$ cat src/rtl/iob_wb2iob_pkg.sv
// rtl/iob_wb2iob_pkg.sv - shared FSM states and Wishbone CTI/BTE codes for the WB-to-IOb bridge
package iob_wb2iob_pkg;

   typedef enum logic [1:0] {
      ST_IDLE   = 2'd0,
      ST_ACCESS = 2'd1,
      ST_ACK    = 2'd2,
      ST_ERR    = 2'd3
   } state_t;

   localparam logic [2:0] CTI_CLASSIC = 3'b000;
   localparam logic [2:0] CTI_INCR    = 3'b010;
   localparam logic [2:0] CTI_EOB     = 3'b111;

   localparam logic [1:0] BTE_LINEAR = 2'b00;
   localparam logic [1:0] BTE_WRAP4  = 2'b01;
   localparam logic [1:0] BTE_WRAP8  = 2'b10;
   localparam logic [1:0] BTE_WRAP16 = 2'b11;

endpackage

$ cat src/rtl/iob_wb2iob_addr_wrap.sv
// rtl/iob_wb2iob_addr_wrap.sv - combinational next-beat address for linear and wrapping bursts
module iob_wb2iob_addr_wrap
   import iob_wb2iob_pkg::*;
#(
   parameter int ADDR_W = 32,
   parameter int DATA_W = 32
) (
   input  logic [ADDR_W-1:0] addr,
   input  logic [1:0]        bte,
   output logic [ADDR_W-1:0] next_addr
);

   localparam logic [ADDR_W-1:0] BYTES  = ADDR_W'(DATA_W / 8);
   localparam logic [ADDR_W-1:0] MASK4  = ADDR_W'(4 * (DATA_W / 8) - 1);
   localparam logic [ADDR_W-1:0] MASK8  = ADDR_W'(8 * (DATA_W / 8) - 1);
   localparam logic [ADDR_W-1:0] MASK16 = ADDR_W'(16 * (DATA_W / 8) - 1);

   logic [ADDR_W-1:0] incr;
   logic [ADDR_W-1:0] mask;

   assign incr = addr + BYTES;

   // Only the masked low bits take the incremented value; linear uses a full mask
   always_comb begin
      mask = '1;
      case (bte)
         BTE_LINEAR: mask = '1;
         BTE_WRAP4:  mask = MASK4;
         BTE_WRAP8:  mask = MASK8;
         BTE_WRAP16: mask = MASK16;
      endcase
      next_addr = (addr & ~mask) | (incr & mask);
   end

endmodule

$ cat src/rtl/iob_wb2iob_bridge.sv
// rtl/iob_wb2iob_bridge.sv - Wishbone B3 slave to IOb master bridge with timeout; bursts under IOB_WB2IOB_BURST_EN
module iob_wb2iob_bridge
   import iob_wb2iob_pkg::*;
#(
   parameter int ADDR_W = 32,
   parameter int DATA_W = 32,
   parameter int TOUT_W = 8,
   parameter int ERRC_W = 16
) (
   input  logic                clk,
   input  logic                rst_n,
   input  logic [ADDR_W-1:0]   wb_adr_i,
   input  logic [DATA_W/8-1:0] wb_sel_i,
   input  logic                wb_we_i,
   input  logic                wb_cyc_i,
   input  logic                wb_stb_i,
   input  logic [2:0]          wb_cti_i,
   input  logic [1:0]          wb_bte_i,
   input  logic [DATA_W-1:0]   wb_dat_i,
   output logic [DATA_W-1:0]   wb_dat_o,
   output logic                wb_ack_o,
   output logic                wb_err_o,
   output logic                m_valid,
   output logic [ADDR_W-1:0]   m_addr,
   output logic [DATA_W-1:0]   m_wdata,
   output logic [DATA_W/8-1:0] m_wstrb,
   input  logic [DATA_W-1:0]   m_rdata,
   input  logic                m_ready,
   output logic [ERRC_W-1:0]   err_cnt_o
);

   localparam logic [TOUT_W-1:0] TOUT_MAX = '1;
   localparam logic [TOUT_W-1:0] TOUT_ONE = TOUT_W'(1);
   localparam logic [ERRC_W-1:0] ERRC_ONE = ERRC_W'(1);

   state_t              state, state_nxt;
   logic [ADDR_W-1:0]   addr_q;
   logic [ADDR_W-1:0]   next_addr;
   logic [DATA_W-1:0]   wdata_q;
   logic [DATA_W/8-1:0] wstrb_q;
   logic [TOUT_W-1:0]   tcnt;
   logic                aborted_q;
   logic                aborted_now;
   logic                burst_cont;
   logic                start;

`ifdef IOB_WB2IOB_BURST_EN
   iob_wb2iob_addr_wrap #(
      .ADDR_W (ADDR_W),
      .DATA_W (DATA_W)
   ) u_addr_wrap (
      .addr      (addr_q),
      .bte       (wb_bte_i),
      .next_addr (next_addr)
   );

   assign burst_cont = (state == ST_ACK) && wb_cyc_i && wb_stb_i && (wb_cti_i == CTI_INCR);
`else
   logic unused_burst;
   assign unused_burst = ^{wb_cti_i, wb_bte_i};
   assign next_addr    = addr_q;
   assign burst_cont   = 1'b0;
`endif

   assign aborted_now = aborted_q || !wb_cyc_i;
   assign start       = ((state == ST_IDLE) && wb_cyc_i && wb_stb_i) || burst_cont;

   always_ff @(posedge clk or negedge rst_n) begin
      if (!rst_n) state <= ST_IDLE;
      else        state <= state_nxt;
   end

   always_comb begin
      state_nxt = state;
      m_valid   = 1'b0;
      m_addr    = addr_q;
      m_wdata   = wdata_q;
      m_wstrb   = wstrb_q;
      wb_ack_o  = 1'b0;
      wb_err_o  = 1'b0;
      case (state)
         ST_IDLE: begin
            if (wb_cyc_i && wb_stb_i) state_nxt = ST_ACCESS;
         end
         ST_ACCESS: begin
            // The last counter value already withdraws the request, but m_ready still wins
            m_valid = (tcnt != TOUT_MAX);
            if (m_ready)               state_nxt = aborted_now ? ST_IDLE : ST_ACK;
            else if (tcnt == TOUT_MAX) state_nxt = aborted_now ? ST_IDLE : ST_ERR;
         end
         ST_ACK: begin
            wb_ack_o  = 1'b1;
            state_nxt = ST_IDLE;
            if (burst_cont) begin
               m_valid   = 1'b1;
               m_addr    = next_addr;
               m_wdata   = wb_dat_i;
               m_wstrb   = wb_we_i ? wb_sel_i : '0;
               state_nxt = ST_ACCESS;
            end
         end
         ST_ERR: begin
            wb_err_o  = 1'b1;
            state_nxt = ST_IDLE;
         end
         default: state_nxt = ST_IDLE;
      endcase
   end

   always_ff @(posedge clk or negedge rst_n) begin
      if (!rst_n) begin
         addr_q    <= '0;
         wdata_q   <= '0;
         wstrb_q   <= '0;
         tcnt      <= '0;
         aborted_q <= 1'b0;
         wb_dat_o  <= '0;
         err_cnt_o <= '0;
      end else if (start) begin
         addr_q    <= (state == ST_IDLE) ? wb_adr_i : next_addr;
         wdata_q   <= wb_dat_i;
         wstrb_q   <= wb_we_i ? wb_sel_i : '0;
         tcnt      <= '0;
         aborted_q <= 1'b0;
      end else if (state == ST_ACCESS) begin
         if (tcnt != TOUT_MAX) tcnt <= tcnt + TOUT_ONE;
         if (!wb_cyc_i) aborted_q <= 1'b1;
         if (m_ready && !aborted_now && (wstrb_q == '0)) wb_dat_o <= m_rdata;
         if (!m_ready && (tcnt == TOUT_MAX) && (err_cnt_o != '1))
            err_cnt_o <= err_cnt_o + ERRC_ONE;
      end
   end

endmodule

$ cat config.mk
export PLATFORM = asap7
export DESIGN_NAME = iob_wb2iob_bridge
export DESIGN_NICKNAME = d
export VERILOG_FILES = /design/src/rtl/iob_wb2iob_pkg.sv /design/src/rtl/iob_wb2iob_addr_wrap.sv /design/src/rtl/iob_wb2iob_bridge.sv
export SDC_FILE = /design/constraint.sdc
export NUM_CORES = 1
export LEC_CHECK = 0
export BUFFER_PORTS_ARGS = -buffer_cell BUFx2_ASAP7_75t_R
export CAP_MARGIN = 20
export CORE_UTILIZATION = 30
export CORNER = WC
export CTS_BUF_LIST = BUFx4_ASAP7_75t_R
export CTS_CLUSTER_SIZE = 24
export DETAILED_ROUTE_END_ITERATION = 6
export GPL_TIMING_DRIVEN = 0
export PLACE_DENSITY = 0.53
export SYNTH_ARGS = -nofsm -noshare
export SYNTH_HDL_FRONTEND = slang
export SYNTH_SLANG_ARGS = --single-unit
$ cat constraint.sdc
# times in ps, capacitances in fF
create_clock -name clk -period 1080 [get_ports clk]
set_clock_uncertainty 10 [all_clocks]
set_input_delay 216 -clock clk [delete_from_list [all_inputs] [get_ports clk]]
set_output_delay 216 -clock clk [all_outputs]
set_load 5 [all_outputs]
# Yosys cells after proc, flatten, opt, wreduce, memory -nomap -nowiden
# Index checks and enable logic that the tools add are counted.
# word_totals
register_bits	127
latch_bits	0
ramBits	0
mem_bits_ro	0
in_bits	111
out_inout_bits	119
word_cells	58
mem_count	0
# op_classes
n_addsub	2
n_mul	0
n_div	0
order_cmp	0
eq_ne	9
shifts	0
muxes	16
n_bitwise	1
n_reduce_logical	22
# ops
operator	count
two-way mux 8 bit	3
adder 16 x 1 -> 16 bit, second input constant	1
!= test 16 bit, second input constant	1
two-way mux 2 bit	5
adder 8 x 1 -> 8 bit, second input constant	1
equality test 8 bit, second input constant	1
!= test 8 bit, second input constant	1
AND reduction 2 bit	4
logical AND 1 bit	7
two-way mux 1 bit	6
one-hot mux 2 bit (3 select lines)	1
AND reduction 3 bit	2
equality test 2 bit, second input constant	2
logical NOT 4 bit	1
two-way mux 4 bit	1
nonzero test 2 bit	2
logical NOT 1 bit	3
!= test 3 bit, second input constant	1
equality test 2 x 1 -> 1 bit, second input constant	1
logical NOT 2 bit	1
!= test 2 x 1 -> 1 bit, second input constant	1
!= test 2 bit, second input constant	1
OR reduction 2 bit	1
logical OR 1 bit	1
inverter 1 bit	1

# Longest topological paths before layout
# Gate-level depths: netlist of run 1.
# depth
depth_word	6
mapped_depth	7
mapped_depth_nobuf	5

# Least setup slack after synthesis of run 1
# No wires, ideal clock.
# synth_path
kind	input to register
from	input port m_ready
to	register err_cnt_o[13]
setup_time_ps	39.9
arrival_ps	514.5
required_time_ps	1030.1
setup_slack_ps	515.6
cell_stages	6
n_path_buf	1
cell_sequence	OR3x1 OR5x1 AO21x1 BUFx3 OR4x2 XNOR2x1
# synth_via
elab_chain_len	4
# synth_rtl
element	line_no	rtl
start: declaration	iob_wb2iob_bridge.sv:28	input logic m_ready,
logical NOT 1 bit	iob_wb2iob_bridge.sv:129	if (!m_ready && (tcnt == TOUT_MAX) && (err_cnt_o != '1))
logical AND 1 bit (2 in series)	iob_wb2iob_bridge.sv:129	
AND reduction 3 bit (no line)	--	
end signal: assignment	iob_wb2iob_bridge.sv:130	err_cnt_o <= err_cnt_o + ERRC_ONE;
end: declaration	iob_wb2iob_bridge.sv:29	output logic [ERRC_W-1:0] err_cnt_o
# Every way passes these cells.
# A chain may end at the register's enable or synchronous reset.

# Worst setup path in the final report of run 1
# layout_path
from	register tcnt[1]
to	output port m_valid
# layout_via
elab_chain_len	2
# layout_rtl
element	line_no	rtl
start: declaration	iob_wb2iob_bridge.sv:41	logic [TOUT_W-1:0] tcnt;
start signal: assignment	iob_wb2iob_bridge.sv:126	if (tcnt != TOUT_MAX) tcnt <= tcnt + TOUT_ONE;
!= test 8 bit	iob_wb2iob_bridge.sv:87	m_valid = (tcnt != TOUT_MAX);
two-way mux 1 bit	--	
end: declaration	iob_wb2iob_bridge.sv:23	output logic m_valid,
# Every way passes these cells.

==> flow_metrics.env, run 1 <==
export IMPL_critPathRequiredTime_ps=854
export IMPL_hold_buffers=0
export IMPL_reg2reg_to="err_cnt_o[14]"
export IMPL_synth_area_um2=82.87
export IMPL_gr_usage_m3=0.1233
export IMPL_ys_seq_elements=127
export IMPL_use_m4=0.03976
export IMPL_ant_nets=0
export IMPL_crit_fanout=6
export IMPL_chipWidth_um=18.62
export IMPL_hold_path_end="aborted_q"
export IMPL_synth_top_area_share=0.5809
export IMPL_die_area_um2=346.7
export IMPL_clockPowerShare=0.178
export IMPL_asyncSetResetFlopFracSynth=1.000
export IMPL_worstSetupPathType="flop to output pin"
export IMPL_htreeDepth=4
export IMPL_cts_tree="done"
export IMPL_cts_max_path_buffers=2
export IMPL_port_buffers=224
export IMPL_cts_root_buf="BUFx4"
export IMPL_drv_slew=0
export IMPL_fmax_ghz=1.488
export IMPL_cts_made_buffers=17
export IMPL_wirelength_mm=2.057
export IMPL_fin_area_um2=112.3
export IMPL_finalWorstSetupSlack_ps=408.1
export IMPL_combPwrFrac=0.452
export IMPL_clock_latency_ps=110
export IMPL_leakagePower_nw=1063
export IMPL_final_hold_viol_count=0
export IMPL_r2r_cells=6
export IMPL_start_kind="flop"
export IMPL_yosysWarnings=1
export IMPL_rows=61
export IMPL_hold_path_depth=1
export IMPL_ff2ff_setup_slack_ps=553
export IMPL_pin_count=230
export IMPL_p_total_mw=0.4075
export IMPL_endpoint_kind="output pin"
export IMPL_hold_ws_ps=73.19
export IMPL_avgViaCountPerCell=5.792
export IMPL_r2r_start="err_cnt_o[1]"
export IMPL_dpl_cell_area_um2=109.1
export IMPL_core_area_um2=273.0
export IMPL_fin_crit_ps=671.9
export IMPL_postCtsSetupBuffers=0
export IMPL_synth_area_leaders="DFFASRHQNx1 58%, AO21x1 11%, AND2x2 7.6%"
export IMPL_synth_avg_cell_area_um2=0.1483
export IMPL_setup_tns_final_ps=0
export IMPL_min_path_type="flop to flop"
export IMPL_grtUsagem2=0.1565
export IMPL_initial_core_util=0.3035
export IMPL_cts_sinks=127
export IMPL_initialDrtViolationCount=136
export IMPL_grt_pass1_wl_mm=3.064
export IMPL_cap_violations=0
export IMPL_grt_pass1_vias=5734
export IMPL_worstPathArrival_ps=446
export IMPL_status="finished clean"
export IMPL_netlist_instances=559
export IMPL_p_int_mw=0.2425
export IMPL_rsz0062_at_grt="no"
export IMPL_setup_viol_count_final=0
export IMPL_post_route_period_util=0.6222
export IMPL_layout_drive_gt1_share=0.4380
export IMPL_grt_busiest_layer="M2"
export IMPL_ir_drop_mv=1.781
export IMPL_yosys_area_top_type="DFFASRHQNx1"
export IMPL_p_seq_frac=0.370
export IMPL_diodes=0
export IMPL_synth_seq_area_share=0.5809
export IMPL_vias=6168
export IMPL_final_nets=1041
export IMPL_grt_usage=0.07137
export IMPL_dr_pass1_iters=3
export IMPL_syn2layout_area_growth_pct=35.50
export IMPL_hpwl_mm=1.572
export IMPL_post_drt_wl_per_cell_um=1.931
export IMPL_gp_congestion=0.5122
export IMPL_preCtsSetupSlack_ps=459.7
export IMPL_yosys_cell_types_count=28
export IMPL_path_clk_slew_ps=34
export IMPL_yosys_top_cells_count="127 x DFFASRHQNx1, 119 x INVx1, 102 x AO21x1"
export IMPL_grt_max_degree=51
export IMPL_drc=0
export IMPL_p_per_area_nw_per_um2=3629
export IMPL_die_height_um=18.62
export IMPL_ys_flop_type="DFFASRHQNx1"
export IMPL_cts_resized=0
export IMPL_switching_share=0.4024
export IMPL_switching_power_mw=0.1640
export IMPL_slew_headroom=0.6264
export IMPL_worst_pin_slew_ps=119.6
export IMPL_worstHoldStart="aborted_q"
export IMPL_grt_overflow_total=0
export IMPL_yosysMostFrequentCell="DFFASRHQNx1"
-- worst max path at each step --
stage / startpoint / cells past startpoint / slack (ps) / endpoint
2_1_floorplan: m_ready / 6 / 516 / err_cnt_o[13]
3_3_place_gp: rst_n / 1 / 435 / addr_q[21]
3_5_place_dp: m_ready / 7 / 460 / err_cnt_o[5]
4_1_cts: tcnt[1] / 5 / 400 / m_valid
5_1_grt: tcnt[1] / 5 / 387 / m_valid
6_report: tcnt[1] / 5 / 408 / m_valid
-- sequential cells by signal (all words and copies together) (netlist names) --
signal,flops
addr_q,32
wb_dat_o,32
wdata_q,32
err_cnt_o,16
tcnt,8
wstrb_q,4
state,2
aborted_q,1
-- area by class of cell --
type                       count  area [um2]
fill                        1477       160.7
tie                          127       5.555
sequential                   127       48.14
buffer                        28       2.172
clock inverter                14       1.356
inverter                     119       5.205
multi-input combinational    284       27.31
clock buffer                  18       1.837
timing repair buffer         226       17.16
tap                          122       3.558
-- power by group through the flow --
stage                     combinational [mW]  clock, mW  sequential (mW)
after global placement                 0.185          0            0.154
after floorplan                        0.133          0            0.152
final                                  0.184     0.0725            0.151
after detailed placement               0.186          0            0.154
after CTS                              0.186     0.0745            0.151
after global routing                   0.193     0.0781            0.152
-- metal layers --
| metal | wire length (um) | share of wire |
|---|---|---|
| M7 | 0 | 0 |
| M6 | 0 | 0 |
| M5 | 175 | 0.085 |
| M4 | 229 | 0.11 |
| M3 | 859 | 0.42 |
| M2 | 791 | 0.38 |
-- critical path: stages (launching register included) --
cell and delay [ps]:
DFFASRHQNx1 117, OR4x2 91, NOR2x1 30, OR2x2 40, INVx1 16, BUFx2 42
-- metrics by stage --
| step | cells | util |
|---|---|---|
| 6_report | 1065 | 0.4113 |
| 3_3_place_gp | 1031 | 0.3965 |
| 2_1_floorplan | 685 | - |
| 3_5_place_dp | 1033 | 0.3996 |
| 4_1_cts | 1065 | 0.4113 |
| 5_1_grt | 1065 | 0.4113 |
-- placed cells by master, fill, tap and decap left out, types with 2 or more instances in the layout --
| cell type | count |
|---|---|
| OR4x1 | 4 |
| AND2x2 | 72 |
| NAND2x1 | 5 |
| INVx5 | 3 |
| BUFx6f | 2 |
| INVx4 | 3 |
| OR4x2 | 5 |
| XNOR2x2 | 10 |
| XNOR2x1 | 3 |
| XOR2x2 | 3 |
| OR2x2 | 2 |
| AO21x1 | 102 |
| DFFASRHQNx1 | 127 |
| OR3x1 | 16 |
| INVx2 | 3 |
| OAI21x1 | 4 |
| INVx3 | 4 |
| OR5x1 | 3 |
| OA21x2 | 34 |
| AND3x1 | 9 |
| NOR2x1 | 5 |
| NOR3x1 | 2 |
| BUFx4 | 18 |
| BUFx2 | 248 |
| INVx1 | 119 |
| TIEHIx1 | 127 |
-- logic make-up after synthesis --
family / Yosys count / synth area share
buffers and inverters: 147 / 0.08902
AO/OA/AOI/OAI: 142 / 0.1583
flip-flops: 127 / 0.5809
AND/OR/NAND/NOR: 126 / 0.1397
XOR/XNOR: 16 / 0.03149
other: 1 / 0.0005278
No activity file was read; power rests on OpenSTA's default activity.
==> inputs of run 2 (changes only) <==
Settings changed: PLACE_DENSITY 0.53 to 0.55.
Clock period 1080 ps to 590 ps, I/O delays scaled along.
==> run 2 against run 1 <==
Against the previous run:
- largest power group unchanged
- routed wire length is 2.9% lower
- setup slack worse by 390 ps
- combinational power up 84%
- worst hold slack worse by 59 ps
- core utilization about the same
- non-clock buffer count up 5
- sequential share of layout area about the same
- sequential power rose by 83%
- first-iteration DRC count down 8.8%
- count of clock-buffer cells in the layout up 1
- critical endpoint unchanged
==> flow_metrics.env, run 2 (synthesis gave the netlist of run 1 again) <==
export IMPL_final_hold_viol_count=0
export IMPL_rows=61
export IMPL_cts_made_buffers=17
export IMPL_leakagePower_nw=1068
export IMPL_status="finished clean"
export IMPL_r2r_cells=6
export IMPL_path_cells="OR4x2 -> NOR2x1 -> OR2x2 -> INVx1 -> BUFx2"
export IMPL_combPwrFrac=0.458
export IMPL_drv_slew=0
export IMPL_dr_pass1_iters=3
export IMPL_fillers=1510
export IMPL_cts_root_buf="BUFx4"
export IMPL_p_seq_frac=0.372
export IMPL_post_route_period_util=0.9613
export IMPL_worst_pin_slew_ps=102.3
export IMPL_cts_resized=0
export IMPL_grt_pass1_wl_mm=3.075
export IMPL_die_area_um2=346.7
export IMPL_final_cell_mix="252 x BUFx2, 127 x DFFASRHQNx1, 127 x TIEHIx1"
export IMPL_switching_power_mw=0.2940
export IMPL_chipWidth_um=18.62
export IMPL_cap_violations=0
export IMPL_stdcell_count=1069
export IMPL_p_per_area_nw_per_um2=6587
export IMPL_fin_crit_ps=567.2
export IMPL_rsz0062_at_grt="no"
export IMPL_switching_share=0.3970
export IMPL_start_kind="flop"
export IMPL_diodes=0
export IMPL_placed_cells=1034
export IMPL_largest_registers="addr_q x32, wb_dat_o x32, wdata_q x32"
export IMPL_avgViaCountPerCell=5.728
export IMPL_grt_overflow_total=0
export IMPL_vias=6123
export IMPL_cts_tree="done"
export IMPL_setup_viol_count_final=0
export IMPL_grt_usage=0.07099
export IMPL_cts_max_path_buffers=2
export IMPL_syn2layout_area_growth_pct=35.64
export IMPL_crit_fanout=6
export IMPL_pin_count=230
export IMPL_grt_pass1_vias=5842
export IMPL_post_drt_wl_per_cell_um=1.869
export IMPL_endpoint_kind="output pin"
export IMPL_setup_tns_final_ps=0
export IMPL_min_path_type="input port to asynchronous set/reset pin"
export IMPL_cts_sinks=127
export IMPL_gp_congestion=0.5260
export IMPL_grt_max_degree=35
export IMPL_initial_core_util=0.3035
export IMPL_worst_path_largest_cell_delay_ps=112
export IMPL_hpwl_mm=1.566
export IMPL_ir_drop_mv=3.159
export IMPL_critPathRequiredTime_ps=462
export IMPL_clock_latency_ps=107
export IMPL_wirelength_mm=1.998
export IMPL_p_int_mw=0.4454
export IMPL_initialDrtViolationCount=124
export IMPL_cp_top_family="simple AND/OR/NAND/NOR gates"
export IMPL_slowest_stage="DFFASRHQNx1"
export IMPL_p_total_mw=0.7404
export IMPL_worstPathArrival_ps=439
export IMPL_layout_drive_gt1_share=0.4403
export IMPL_htreeDepth=4
export IMPL_final_nets=1046
export IMPL_slew_headroom=0.6802
export IMPL_clockPowerShare=0.170
export IMPL_port_buffers=224
export IMPL_core_area_um2=273.0
export IMPL_worstSetupPathType="flop to output pin"
export IMPL_die_height_um=18.62
export IMPL_final_common_cell="BUFx2"
export IMPL_path_buf_inv=2
export IMPL_fmax_ghz=1.763
export IMPL_path_clk_slew_ps=35
export IMPL_cp_depth=5
export IMPL_drc=0
export IMPL_ant_nets=0
run 2: worst register-to-register path, stage by stage (launching register included):
cell and delay [ps]:
DFFASRHQNx1 121, OR4x1 70, BUFx6f 35, OR3x2 65
OR5x1 89, OR5x1 84, XNOR2x1 22
run 2: timing repair:
item / CTS / global route
hold buffers: 1 / 0
hold endpoints to repair: 33 / 0
setup buffers: 0 / 3
setup endpoints to repair: 0 / 1
run 2: cell type report:
type	count	area, um2	area share
tie cells	127	5.555	0.04942
clock inverters	12	0.8748	0.007782
repair buffers	231	17.66	0.1571
multi-input cells	284	27.31	0.2429
plain buffers	28	2.172	0.01933
well taps	122	3.558	0.03165
clock buffers	19	1.939	0.01725
flip-flops and latches	127	48.14	0.4283
inverters	119	5.205	0.04630
run 2: path summary, 6_finish.rpt:
path                               from       endpoint  slack [ps]
setup reg to reg           err_cnt_o[0]  err_cnt_o[14]          63
min in group clk               wb_cyc_i      aborted_q          15
hold / removal                    rst_n   err_cnt_o[3]          14
max in group asynchronous         rst_n    wdata_q[28]         401
setup / recovery                tcnt[2]        m_valid          23
hold reg to reg               aborted_q      aborted_q          72
run 2: power groups by stage:
stage	logic [mW]	registers, mW	clock network, mW
after floorplan	0.244	0.279	0
after global placement	0.337	0.281	0
after detailed placement	0.340	0.281	0
after CTS	0.340	0.276	0.130
after global routing	0.355	0.278	0.136
final	0.339	0.276	0.126
run 2: per-stage QoR:
stage	util	area [um2]	hold WS, ps	worst slack (ps)
after floorplan	-	88.38	68.64	89.89
after global placement	0.3965	108.3	71.59	45.15
after detailed placement	0.4003	109.3	72.65	63.08
after CTS	0.4109	112.2	9.800	11.36
after global routing	0.4117	112.4	5.408	1.532
final	0.4117	112.4	13.98	22.81
run 2: routing by layer:
layer	vias to the layer above	GRT usage	wire length, um
M6	0	0	0
M2	3247	0.1595	778
M5	0	0.04419	194
M1	2361	-	-
M3	354	0.1192	817
M7	-	0	0
M4	161	0.03409	208
